### src/rtl/lsu_mem_if.sv
// Load/store front-end for the data port of a sync RAM: request decode, lane steering,
// load alignment/extension and a valid/ready handshake over the 1-cycle read latency.
module lsu_mem_if #(
  parameter int unsigned ADDR_WIDTH = 15
) (
  input  logic                  clk,
  input  logic                  rst_n,
  input  logic                  req_valid,
  output logic                  req_ready,
  input  logic                  req_we,
  input  logic [1:0]            req_size,
  input  logic                  req_unsigned,
  input  logic [ADDR_WIDTH+1:0] req_addr,
  input  logic [31:0]           req_wdata,
  output logic                  rsp_valid,
  output logic [31:0]           rsp_rdata,
  output logic                  rsp_misaligned,
  output logic [ADDR_WIDTH-1:0] d_addr,
  output logic                  d_we,
  output logic [3:0]            d_be,
  output logic [31:0]           d_wdata,
  input  logic [31:0]           d_rdata
);

  typedef enum logic [1:0] {
    IDLE      = 2'd0,
    LOAD_WAIT = 2'd1,
    RESP      = 2'd2
  } state_t;

  state_t                state;
  logic [ADDR_WIDTH-1:0] addr_q;
  logic [1:0]            off_q;
  logic [1:0]            size_q;
  logic                  uns_q;

  logic        accept;
  logic        misaligned;
  logic [1:0]  off;
  logic        do_store;
  logic [31:0] load_data;
  logic [7:0]  sel_b;
  logic [15:0] sel_h;

  assign req_ready = (state == IDLE);
  assign accept    = req_valid & req_ready;
  assign off       = req_addr[1:0];

  always_comb begin
    misaligned = 1'b0;
    case (req_size)
      2'b01:   misaligned = off[0];
      2'b10:   misaligned = (off != 2'b00);
      2'b11:   misaligned = 1'b1;
      default: misaligned = 1'b0;
    endcase
  end

  assign do_store = accept & req_we & ~misaligned;

  // RAM port is driven straight from the request so the RAM samples it on the accept edge
  always_comb begin
    d_addr  = accept ? req_addr[ADDR_WIDTH+1:2] : addr_q;
    d_we    = do_store;
    d_be    = '0;
    d_wdata = '0;
    if (do_store) begin
      case (req_size)
        2'b00: begin
          d_be    = 4'b0001 << off;
          d_wdata = {4{req_wdata[7:0]}};
        end
        2'b01: begin
          d_be    = 4'b0011 << off;
          d_wdata = {2{req_wdata[15:0]}};
        end
        default: begin
          d_be    = 4'hF;
          d_wdata = req_wdata;
        end
      endcase
    end
  end

  always_comb begin
    sel_b     = d_rdata[{off_q, 3'b000} +: 8];
    sel_h     = d_rdata[{off_q[1], 4'b0000} +: 16];
    load_data = d_rdata;
    case (size_q)
      2'b00:   load_data = uns_q ? {24'h0, sel_b} : {{24{sel_b[7]}}, sel_b};
      2'b01:   load_data = uns_q ? {16'h0, sel_h} : {{16{sel_h[15]}}, sel_h};
      default: load_data = d_rdata;
    endcase
  end

  always_ff @(posedge clk or negedge rst_n) begin
    if (!rst_n) begin
      state          <= IDLE;
      addr_q         <= '0;
      off_q          <= '0;
      size_q         <= '0;
      uns_q          <= 1'b0;
      rsp_valid      <= 1'b0;
      rsp_rdata      <= '0;
      rsp_misaligned <= 1'b0;
    end else begin
      rsp_valid <= 1'b0;
      case (state)
        IDLE: begin
          if (accept) begin
            addr_q <= req_addr[ADDR_WIDTH+1:2];
            off_q  <= off;
            size_q <= req_size;
            uns_q  <= req_unsigned;
            if (misaligned || req_we) begin
              state          <= RESP;
              rsp_valid      <= 1'b1;
              rsp_rdata      <= '0;
              rsp_misaligned <= misaligned;
            end else begin
              state <= LOAD_WAIT;
            end
          end
        end
        LOAD_WAIT: begin
          state          <= RESP;
          rsp_valid      <= 1'b1;
          rsp_rdata      <= load_data;
          rsp_misaligned <= 1'b0;
        end
        RESP: begin
          state <= IDLE;
        end
        default: begin
          state <= IDLE;
        end
      endcase
    end
  end

endmodule

### config.mk
export PLATFORM = ihp-sg13g2
export DESIGN_NAME = lsu_mem_if
export DESIGN_NICKNAME = d
export VERILOG_FILES = /design/src/rtl/lsu_mem_if.sv
export SDC_FILE = /design/constraint.sdc
export NUM_CORES = 1
export LEC_CHECK = 0
export BUFFER_PORTS_ARGS = -buffer_cell sg13g2_buf_2
export CAP_MARGIN = 20
export CORE_ASPECT_RATIO = 2
export CORE_MARGIN = 24
export CORE_UTILIZATION = 28
export DETAILED_ROUTE_END_ITERATION = 8
export GPL_TIMING_DRIVEN = 0
export SYNTH_ARGS = -nofsm -noshare
export SYNTH_HDL_FRONTEND = slang
export SYNTH_SLANG_ARGS = --single-unit
### constraint.sdc
create_clock -name clk -period 2.5 [get_ports clk]
set_input_delay 0.375 -clock clk [delete_from_list [all_inputs] [get_ports clk]]
set_output_delay 0.375 -clock clk [all_outputs]
set_load 0.03 [all_outputs]
==> impl_metrics.py, run 1 <==
metrics = {
    "timing": {
        "drv_fanout": 0,
        "tightest_slew_ns": 0.412,
        "skew_ns": 0.00351,
        "rsz0062_at_grt": "false",
        "period_share_pct": 89.9,
        "final.min_clock_period_ns": 2.25,
        "hold_slack_ns": 0.292,
        "fmax_mhz": 445,
        "setup_viol": 0,
        "maxSlewViolCount": 0,
        "tns_ns": 0,
        "hold_viol_final": 0,
        "fin_ws_ns": 0.253,
        "maxSlewHeadroom_pct": 83.6,
    },
    "cts": {
        "cts_hold_buf": 0,
        "cts_root_buffer": "buf_8",
        "clkLatencyLatePin_ns": 0.18,
        "tritoncts": "done",
        "cts_setup_buffers": 0,
        "htreeDepth": 3,
        "cts_buffers": 9,
        "clkTransAtPathRegs_ns": 0.03,
        "post_cts_resized": 0,
        "cts_sinks": 56,
        "clk_path_buf_depth": 2,
    },
    "placed_design": {
        "place.gp.congestion": 0.602,
        "dpl.hpwl_mm": 18.6,
        "port_buffers": 172,
        "pre_cts_ws_ns": 0.213,
    },
    "critical_path": {
        "r2r-start": "off_q[1]$_DFFE_PN0P_",
        "critPathSlowestCell": "buf_1",
        "crit_start": "req_addr[1]",
        "critical_path_class": "input port to output port",
        "worstPathRequired_ns": 2.12,
        "critPathArrivalTime_ns": 1.87,
        "crit_fanout": 8,
        "cpPeakStageDelay_ns": 0.28,
        "start_kind": "input port",
        "cp-end-kind": "output port",
        "crit_path_cell_trace": "buf_2, o21ai_1, and2_1, nand4_1, buf_4, buf_1, buf_16, buf_1, a21oi_2, buf_2",
    },
    "finish": {
        "fillers": 1582,
        "insertedDiodeCount": 0,
        "finish.net_count": 746,
        "areaGrowthSynthToFinish_pct": 30.8,
        "drive_gt1_share_pct": 33.8,
    },
    "logic_synthesis": {
        "ys_warn_count": 1,
        "synth_comb_area_leader": "simple AND/OR/NAND/NOR gates",
        "synthCells": 435,
        "synth-simple-area-share_pct": 22.9,
        "syn_area_per_cell_um2": 15.4,
        "synth_xor_area_share_pct": 0,
        "ys_seq_elements": 56,
        "synth-seq-area-share_pct": 40.9,
        "synth_mux_area_share_pct": 11.9,
        "yosysTopAreaCellShare_pct": 40.9,
        "yosys.cell_count.top_type": "nand2_1",
        "syn_nets": 523,
        "yosysTopAreaCell": "dfrbpq_1",
        "synth.area.top_cells": "dfrbpq_1 41%, mux2_1 12%, o21ai_1 8.3%",
        "synthesis.area_um2": 6710,
        "synth_compound_area_share_pct": 16.5,
        "ys_types": 28,
        "synthTopCellsByCount": "72 x nand2_1, 61 x o21ai_1, 56 x dfrbpq_1, 44 x mux2_1, 26 x and2_1",
        "ys.flop_type": "dfrbpq_1",
    },
    "floorplan": {
        "die_area_um2": 42000,
        "coreArea_um2": 23600,
        "dieHeight_um": 267,
        "num_rows": 57,
        "io_pins": 175,
        "initial_core_util_pct": 28.4,
        "n_tap_cell": 0,
        "dieWidth_um": 157,
    },
    "pwr": {
        "peakVddDrop_mv": 16.2,
        "total_power_mw": 2.61,
        "leakagePower_nw": 965,
        "power_density_nw_per_um2": 297,
    },
    "routing": {
        "wl_mm": 21.8,
        "drt_iter0_markers": 232,
        "vias": 3804,
        "drt.antenna.violating_nets": 0,
        "routed_via_density": 5.80,
        "drt-metal2-wl_mm": 9.97,
        "drc_errors": 0,
        "dr.pass1.iters": 4,
        "metal3WireLength_mm": 11.2,
        "detail_route.wl_per_cell_um": 33.3,
        "metal4WireLength_um": 640,
    },
    "global_routing": {
        "grt_max_degree": 11,
        "antenna_found_initial": 0,
        "overflow": 0,
        "grt_first_pass_wirelength_mm": 31.3,
        "grt_pass1_vias": 4115,
        "grt_util_all_layers_pct": 6.98,
    },
    "flow_run": {
        "drv_cap": 0,
    },
    "hold_path": {
        "hold_start": "rsp_rdata[0]$_DFFE_PN0P_",
        "min_path_type": "flip-flop to flip-flop",
    },
    "run_status": {
        "status": "finished, final reports clean",
    },
}
-- per-stage QoR --
step | utilization, % | cells | cell area (um^2)
3_3_place_gp | 35.1 | 607 | 8270
3_5_place_dp | 36.3 | 646 | 8550
2_1_floorplan | - | 435 | 6710
5_1_grt | 37.2 | 656 | 8770
6_report | 37.2 | 656 | 8770
4_1_cts | 37.2 | 655 | 8760
-- kinds of logic (layout without fill, tap and decap cells) --
| group | count (synthesis) | count (layout) |
|---|---|---|
| flip-flops | 56 | 56 |
| AND/OR/NAND/NOR | 174 | 174 |
| multiplexers | 44 | 44 |
| AO/OA/AOI/OAI | 111 | 111 |
| buffers and inverters | 50 | 271 |
-- area by class of cell --
cell class                      instances  area (um^2)  area share, %
Multi-Input combinational cell        329         3440           39.3
Sequential cell                        56         2740           31.3
Timing Repair Buffer                  212         1850           21.1
Buffer                                 42          464           5.30
Clock buffer                            9          212           2.42
Inverter                                8         56.2          0.641
-- where the power goes --
part	switching, mW	internal, mW
clock	0.222	0.265
combinational	0.419	0.302
sequential	0.0368	1.36
-- path summary, 6_finish.rpt --
path	to	slack (ns)	cells past startpoint
worst max-delay path	d_wdata[25]	0.25	10
worst min-delay path	rsp_rdata[0]$_DFFE_PN0P_	0.29	2
worst max register to register	rsp_rdata[23]$_DFFE_PN0P_	1.03	9
worst min register to register	rsp_rdata[0]$_DFFE_PN0P_	0.29	2
max in group asynchronous	rsp_rdata[1]$_DFFE_PN0P_	1.15	5
min in group asynchronous	addr_q[2]$_DFFE_PN0P_	0.58	2
-- sequential cells by signal, indices dropped and copies added, names as in the netlist --
| register | cells |
|---|---|
| rsp_rdata | 32 |
| addr_q | 15 |
| off_q | 2 |
| size_q | 2 |
| state | 2 |
| rsp_misaligned | 1 |
| rsp_valid | 1 |
| uns_q | 1 |
-- cell usage in the layout, fill, tap and decap left out, types with 8 or more instances in the layout --
cell type	Yosys	final
nand3_1	21	21
and2_1	26	26
nor2b_1	11	11
o21ai_1	61	61
and4_1	9	9
a22oi_1	13	13
nand3b_1	8	8
buf_8	1	10
nand2_1	72	72
a21oi_2	12	12
a21oi_1	22	22
mux2_1	44	44
dfrbpq_1	56	56
nor2_2	9	9
buf_2	9	181
buf_1	23	63
-- worst max-delay path, delay by kind of cell --
family | cells | cell delay [ns]
buffers and inverters | 6 | 0.97
AO/OA/AOI/OAI | 2 | 0.25
AND/OR/NAND/NOR | 2 | 0.26
-- routing by layer --
metal / global-route usage, % / part of all wire [%]
Metal3: 12.4 / 51
Metal4: 0.116 / 2.9
Metal2: 15.6 / 46
Metal5: 0 / 0
No activity file was read; power rests on OpenSTA's default activity.
==> run 2, diff against run 1 <==
- GPL_TIMING_DRIVEN: 0 -> default
==> run 2 against run 1 <==
Clock skew about the same; wire length down 6.1%; die area unchanged; clock power down 3%; final cell count down 4.0%; worst hold slack better by 0.0053 ns; global-route usage down 0.49 points; non-clock buffer count down 26; critical path type unchanged; critical endpoint is now d_wdata[10].
==> impl_metrics.py, run 2 (synthesis results as in run 1) <==
metrics = {
    "run_status": {
        "status": "finished, final reports clean",
    },
    "placed_design": {
        "dpl.hpwl_mm": 17.8,
        "place.gp.congestion": 0.623,
        "pre_cts_ws_ns": 0.517,
        "port_buffers": 174,
        "place_inst": 621,
    },
    "global_routing": {
        "overflow": 0,
        "grt_util_all_layers_pct": 6.49,
        "grt_max_degree": 9,
        "antenna_found_initial": 0,
        "grt_first_pass_wirelength_mm": 29.8,
        "grt_pass1_vias": 4004,
    },
    "critical_path": {
        "cp_num_buf_inv": 5,
        "critPathArrivalTime_ns": 1.59,
        "cp-end-kind": "output port",
        "start_kind": "input port",
        "worstRegToRegCells": 7,
        "cpPeakStageDelay_ns": 0.22,
        "crit_path_cell_trace": "buf_2, buf_1, o21ai_1, and2_1, nand4_1, buf_1, buf_1, a21oi_1, buf_2",
        "critical_path.top_delay_family": "buffers and inverters",
        "critical_path_class": "input port to output port",
        "worst_path_most_repeated_cell": "buf_1",
        "cp_num_cells": 9,
        "crit_fanout": 8,
        "critPathSlowestCell": "buf_1",
        "worstPathRequired_ns": 2.12,
    },
    "pwr": {
        "leakagePower_nw": 989,
        "p_comb_share_pct": 26.2,
        "switchingPower_mw": 0.648,
        "power_density_nw_per_um2": 302,
        "share_seq_of_total_power_pct": 55.2,
        "p_int_mw": 1.90,
        "swShare_pct": 25.4,
        "clkPwrFrac_pct": 18.6,
        "peakVddDrop_mv": 3.23,
    },
    "routing": {
        "drc_errors": 0,
        "wl_mm": 20.5,
        "metal4WireLength_um": 829,
        "drt-metal2-wl_mm": 8.98,
        "dr.pass1.iters": 4,
        "drt_iter0_markers": 192,
        "detail_route.wl_per_cell_um": 32.6,
        "drt.antenna.violating_nets": 0,
        "metal3WireLength_mm": 10.6,
        "vias": 3851,
        "routed_via_density": 6.11,
        "top_layer": "Metal5",
    },
    "cts": {
        "post_cts_resized": 0,
        "cts_buffers": 9,
        "cts_sinks": 56,
        "clkLatencyLatePin_ns": 0.18,
        "clkTransAtPathRegs_ns": 0.03,
        "tritoncts": "done",
        "cts_setup_buffers": 0,
        "cts_hold_buf": 0,
        "cts_root_buffer": "buf_8",
        "clk_path_buf_depth": 2,
        "htreeDepth": 3,
    },
    "timing": {
        "maxSlewHeadroom_pct": 79.6,
        "tns_ns": 0,
        "skew_ns": 0.00326,
        "setup_viol": 0,
        "final.min_clock_period_ns": 1.97,
        "rsz0062_at_grt": "false",
        "maxSlewViolCount": 0,
        "period_share_pct": 78.8,
        "hold_viol_final": 0,
        "drv_fanout": 0,
        "fmax_mhz": 508,
        "fin_ws_ns": 0.531,
        "tightest_slew_ns": 0.511,
    },
    "floorplan": {
        "num_rows": 57,
        "dieWidth_um": 157,
        "dieHeight_um": 267,
        "io_pins": 175,
        "initial_core_util_pct": 28.4,
        "die_area_um2": 42000,
        "coreArea_um2": 23600,
        "n_tap_cell": 0,
    },
    "flow_run": {
        "drv_cap": 0,
    },
    "finish": {
        "largest-register": "rsp_rdata",
        "insertedDiodeCount": 0,
        "instances_no_fill": 630,
        "areaGrowthSynthToFinish_pct": 25.8,
        "final_common_cell": "buf_2",
        "layout_common_cells": "175 x buf_2, 72 x nand2_1, 61 x o21ai_1, 56 x dfrbpq_1, 52 x buf_1",
        "finish.net_count": 720,
        "reg_top3": "rsp_rdata: 32 flops, addr_q: 15 flops",
        "largest_reg_flops": 32,
        "drive_gt1_share_pct": 32.9,
    },
    "hold_path": {
        "min_path_type": "flip-flop to flip-flop",
        "worstHoldPathCells": 2,
    },
}
run 2: final timing paths:
path | start | end | slack (ns)
setup / recovery | req_size[1] | d_wdata[10] | 0.53
hold / removal | rsp_rdata[0]$_DFFE_PN0P_ | rsp_rdata[0]$_DFFE_PN0P_ | 0.30
setup reg to reg | off_q[1]$_DFFE_PN0P_ | rsp_rdata[11]$_DFFE_PN0P_ | 1.05
hold reg to reg | rsp_rdata[0]$_DFFE_PN0P_ | rsp_rdata[0]$_DFFE_PN0P_ | 0.30
max in group asynchronous | rst_n | rsp_rdata[21]$_DFFE_PN0P_ | 1.50
min in group asynchronous | rst_n | addr_q[7]$_DFFE_PN0P_ | 0.47
run 2: final cells by class:
cell class	count	area [um^2]
Inverter	8	56.2
Sequential cell	56	2740
Fill cell	1580	15100
Multi-Input combinational cell	329	3440
Timing Repair Buffer	228	1980
Clock buffer	9	212
run 2: power by group through the flow:
stage	clock, mW	combinational, mW	sequential (mW)
after global placement	0	0.660	1.42
after detailed placement	0	0.671	1.42
final	0.475	0.669	1.41
after floorplan	0	0.390	1.45
after global routing	0.517	0.727	1.42
after CTS	0.490	0.673	1.41
run 2: metal layers:
metal   vias up  GRT usage (%)
Metal1     1942              -
Metal2     1802           14.5
Metal3      105           11.6
Metal4        2          0.105
Metal5        -              0
run 2: worst register-to-register path, delay by kind of cell, from the launching register on:
family	cells	stage delay, ns
buffers and inverters	3	0.57
AOI/OAI and AO/OA	2	0.17
DFF	1	0.19
and+or+nand+nor	2	0.38
run 2: through the flow:
stage	power [mW]	hold slack (ns)	utilization, %	area, um^2
after floorplan	1.84	0.299	-	6710
after global placement	2.08	0.285	34.9	8220
after detailed placement	2.09	0.286	34.9	8220
after CTS	2.57	0.296	35.8	8440
after global routing	2.66	0.315	35.8	8440
final	2.55	0.297	35.8	8440
==> run 3, diff against run 2 <==
- clock period: 2.5 -> 1.79 ns (I/O delays scaled with it)
==> run 3 against run 2 <==
Worst hold slack got worse by 0.073 ns; clock skew barely moved; via count fell by 1.2%; count of clock-buffer cells in the layout did not move; power rose by 40%; flip-flop and latch count unchanged; wire length decreased by 1.1%; core utilization grew 0.23 points; final area up 0.65%; global-route usage hardly changed.
==> impl_metrics.py, run 3 (synthesis results as in run 1) <==
metrics = {
    "routing": {
        "drt_iter0_markers": 297,
        "dr.pass1.iters": 4,
        "drt-metal2-wl_mm": 8.59,
        "vias": 3806,
        "routed_via_density": 5.98,
        "drc_errors": 0,
        "metal3WireLength_mm": 10.6,
        "wl_mm": 20.3,
        "drt.antenna.violating_nets": 0,
        "metal4WireLength_mm": 1.06,
        "detail_route.wl_per_cell_um": 31.9,
    },
    "timing": {
        "maxSlewHeadroom_pct": 80.1,
        "drv_fanout": 0,
        "skew_ns": 0.00304,
        "final.min_clock_period_ns": 1.59,
        "fin_ws_ns": 0.197,
        "fmax_mhz": 628,
        "tns_ns": 0,
        "hold_viol_final": 0,
        "tightest_slew_ns": 0.498,
        "hold_slack_ns": 0.225,
        "rsz0062_at_grt": "false",
        "setup_viol": 0,
        "maxSlewViolCount": 0,
        "period_share_pct": 89.0,
    },
    "global_routing": {
        "grt_util_all_layers_pct": 6.49,
        "overflow": 0,
        "grt_pass1_vias": 4051,
        "grt_max_degree": 9,
        "grt_first_pass_wirelength_mm": 29.7,
        "antenna_found_initial": 0,
    },
    "critical_path": {
        "cp_num_buf_inv": 4,
        "worstRegToRegCells": 5,
        "worstPathRequired_ns": 1.52,
        "r2r_end": "rsp_rdata[9]$_DFFE_PN0P_",
        "start_kind": "input port",
        "r2r_setup_slack_ns": 0.47,
        "cp-end-kind": "output port",
        "critPathSlowestCell": "buf_1",
        "cpPeakStageDelay_ns": 0.17,
        "crit_fanout": 8,
        "r2r-start": "off_q[1]$_DFFE_PN0P_",
        "critPathArrivalTime_ns": 1.32,
        "critical_path_class": "input port to output port",
        "crit_path_cell_trace": "buf_2, o21ai_1, and2_1, nand4_1, buf_4, buf_1, a21oi_1, buf_2",
        "critical_path.top_delay_family": "buffers and inverters",
        "worst_path_most_repeated_cell": "buf_2",
    },
    "finish": {
        "fillers": 1593,
        "postLayoutCoreUtil_pct": 36.0,
        "reg_top3": "rsp_rdata: 32 flops, addr_q: 15 flops",
        "areaGrowthSynthToFinish_pct": 26.6,
        "drive_gt1_share_pct": 33.5,
        "final_common_cell": "buf_2",
        "largest_reg_flops": 32,
        "largest-register": "rsp_rdata",
        "seq_area_um2": 2740,
        "layout_common_cells": "181 x buf_2, 72 x nand2_1, 61 x o21ai_1, 56 x dfrbpq_1, 52 x buf_1",
        "finish.net_count": 726,
        "multi_input_area_um2": 3440,
        "insertedDiodeCount": 0,
    },
    "floorplan": {
        "die_area_um2": 42000,
        "dieWidth_um": 157,
        "dieHeight_um": 267,
        "n_tap_cell": 0,
        "initial_core_util_pct": 28.4,
        "io_pins": 175,
        "num_rows": 57,
        "coreArea_um2": 23600,
    },
    "cts": {
        "tritoncts": "done",
        "cts_setup_buffers": 0,
        "clkTransAtPathRegs_ns": 0.03,
        "cts_sinks": 56,
        "cts_buffers": 9,
        "clk_path_buf_depth": 2,
        "htreeDepth": 3,
        "cts_root_buffer": "buf_8",
        "cts_hold_buf": 0,
        "clkLatencyLatePin_ns": 0.18,
        "post_cts_resized": 0,
    },
    "placed_design": {
        "port_buffers": 174,
        "place.gp.congestion": 0.627,
        "pre_cts_ws_ns": 0.198,
        "dpl.hpwl_mm": 17.5,
    },
    "pwr": {
        "power_density_nw_per_um2": 420,
        "leakagePower_nw": 982,
        "peakVddDrop_mv": 3.84,
    },
    "hold_path": {
        "hold_start": "req_we",
        "worstHoldPathCells": 2,
        "worst_hold_path.endpoint": "state[0]$_DFFE_PN0P_",
        "min_path_type": "input port to flip-flop",
    },
    "flow_run": {
        "drv_cap": 0,
    },
    "run_status": {
        "status": "finished, final reports clean",
    },
}
-- run 3: layer usage --
metal	global-route usage [%]	vias to the layer above	share of wire [%]
Metal1	-	1951	-
Metal2	14.1	1727	42
Metal3	11.6	126	52
Metal4	0.368	2	5.2
Metal5	0	-	0.17
-- run 3: how the worst max path moves through the flow --
| stage | from | end | slack (ns) | cells after the start |
|---|---|---|---|---|
| 5_1_grt | req_size[1] | d_wdata[12] | 0.07 | 8 |
| 3_3_place_gp | req_size[1] | d_wdata[12] | 0.21 | 8 |
| 2_1_floorplan | req_addr[0] | d_be[3] | 0.45 | 6 |
| 6_report | req_size[1] | d_wdata[10] | 0.20 | 8 |
| 3_5_place_dp | req_size[1] | d_wdata[11] | 0.20 | 8 |
| 4_1_cts | req_size[1] | d_wdata[11] | 0.20 | 8 |
-- run 3: worst reg2reg max path, delay by kind of cell (launching register included) --
family,cells,stage delay (ns)
mux,1,0.16
buf+inv,1,0.18
compound gates,1,0.10
flops,1,0.22
simple gates,2,0.54
-- run 3: through the flow --
stage	cell area [um^2]	power [mW]	std cells
2_1_floorplan	6710	2.57	435
3_3_place_gp	8280	2.90	627
3_5_place_dp	8280	2.92	627
4_1_cts	8490	3.60	636
5_1_grt	8490	3.73	636
6_report	8490	3.57	636
-- run 3: layout make-up --
type | count | area share, %
clock buffer | 9 | 2.50
inverter | 8 | 0.663
multi-input combinational | 329 | 40.6
sequential | 56 | 32.3
timing repair buffer | 234 | 24.0
-- run 3: where the power goes --
| part | switching [mW] | internal, mW |
|---|---|---|
| logic | 0.543 | 0.391 |
| registers | 0.0678 | 1.90 |
| clock network | 0.294 | 0.370 |
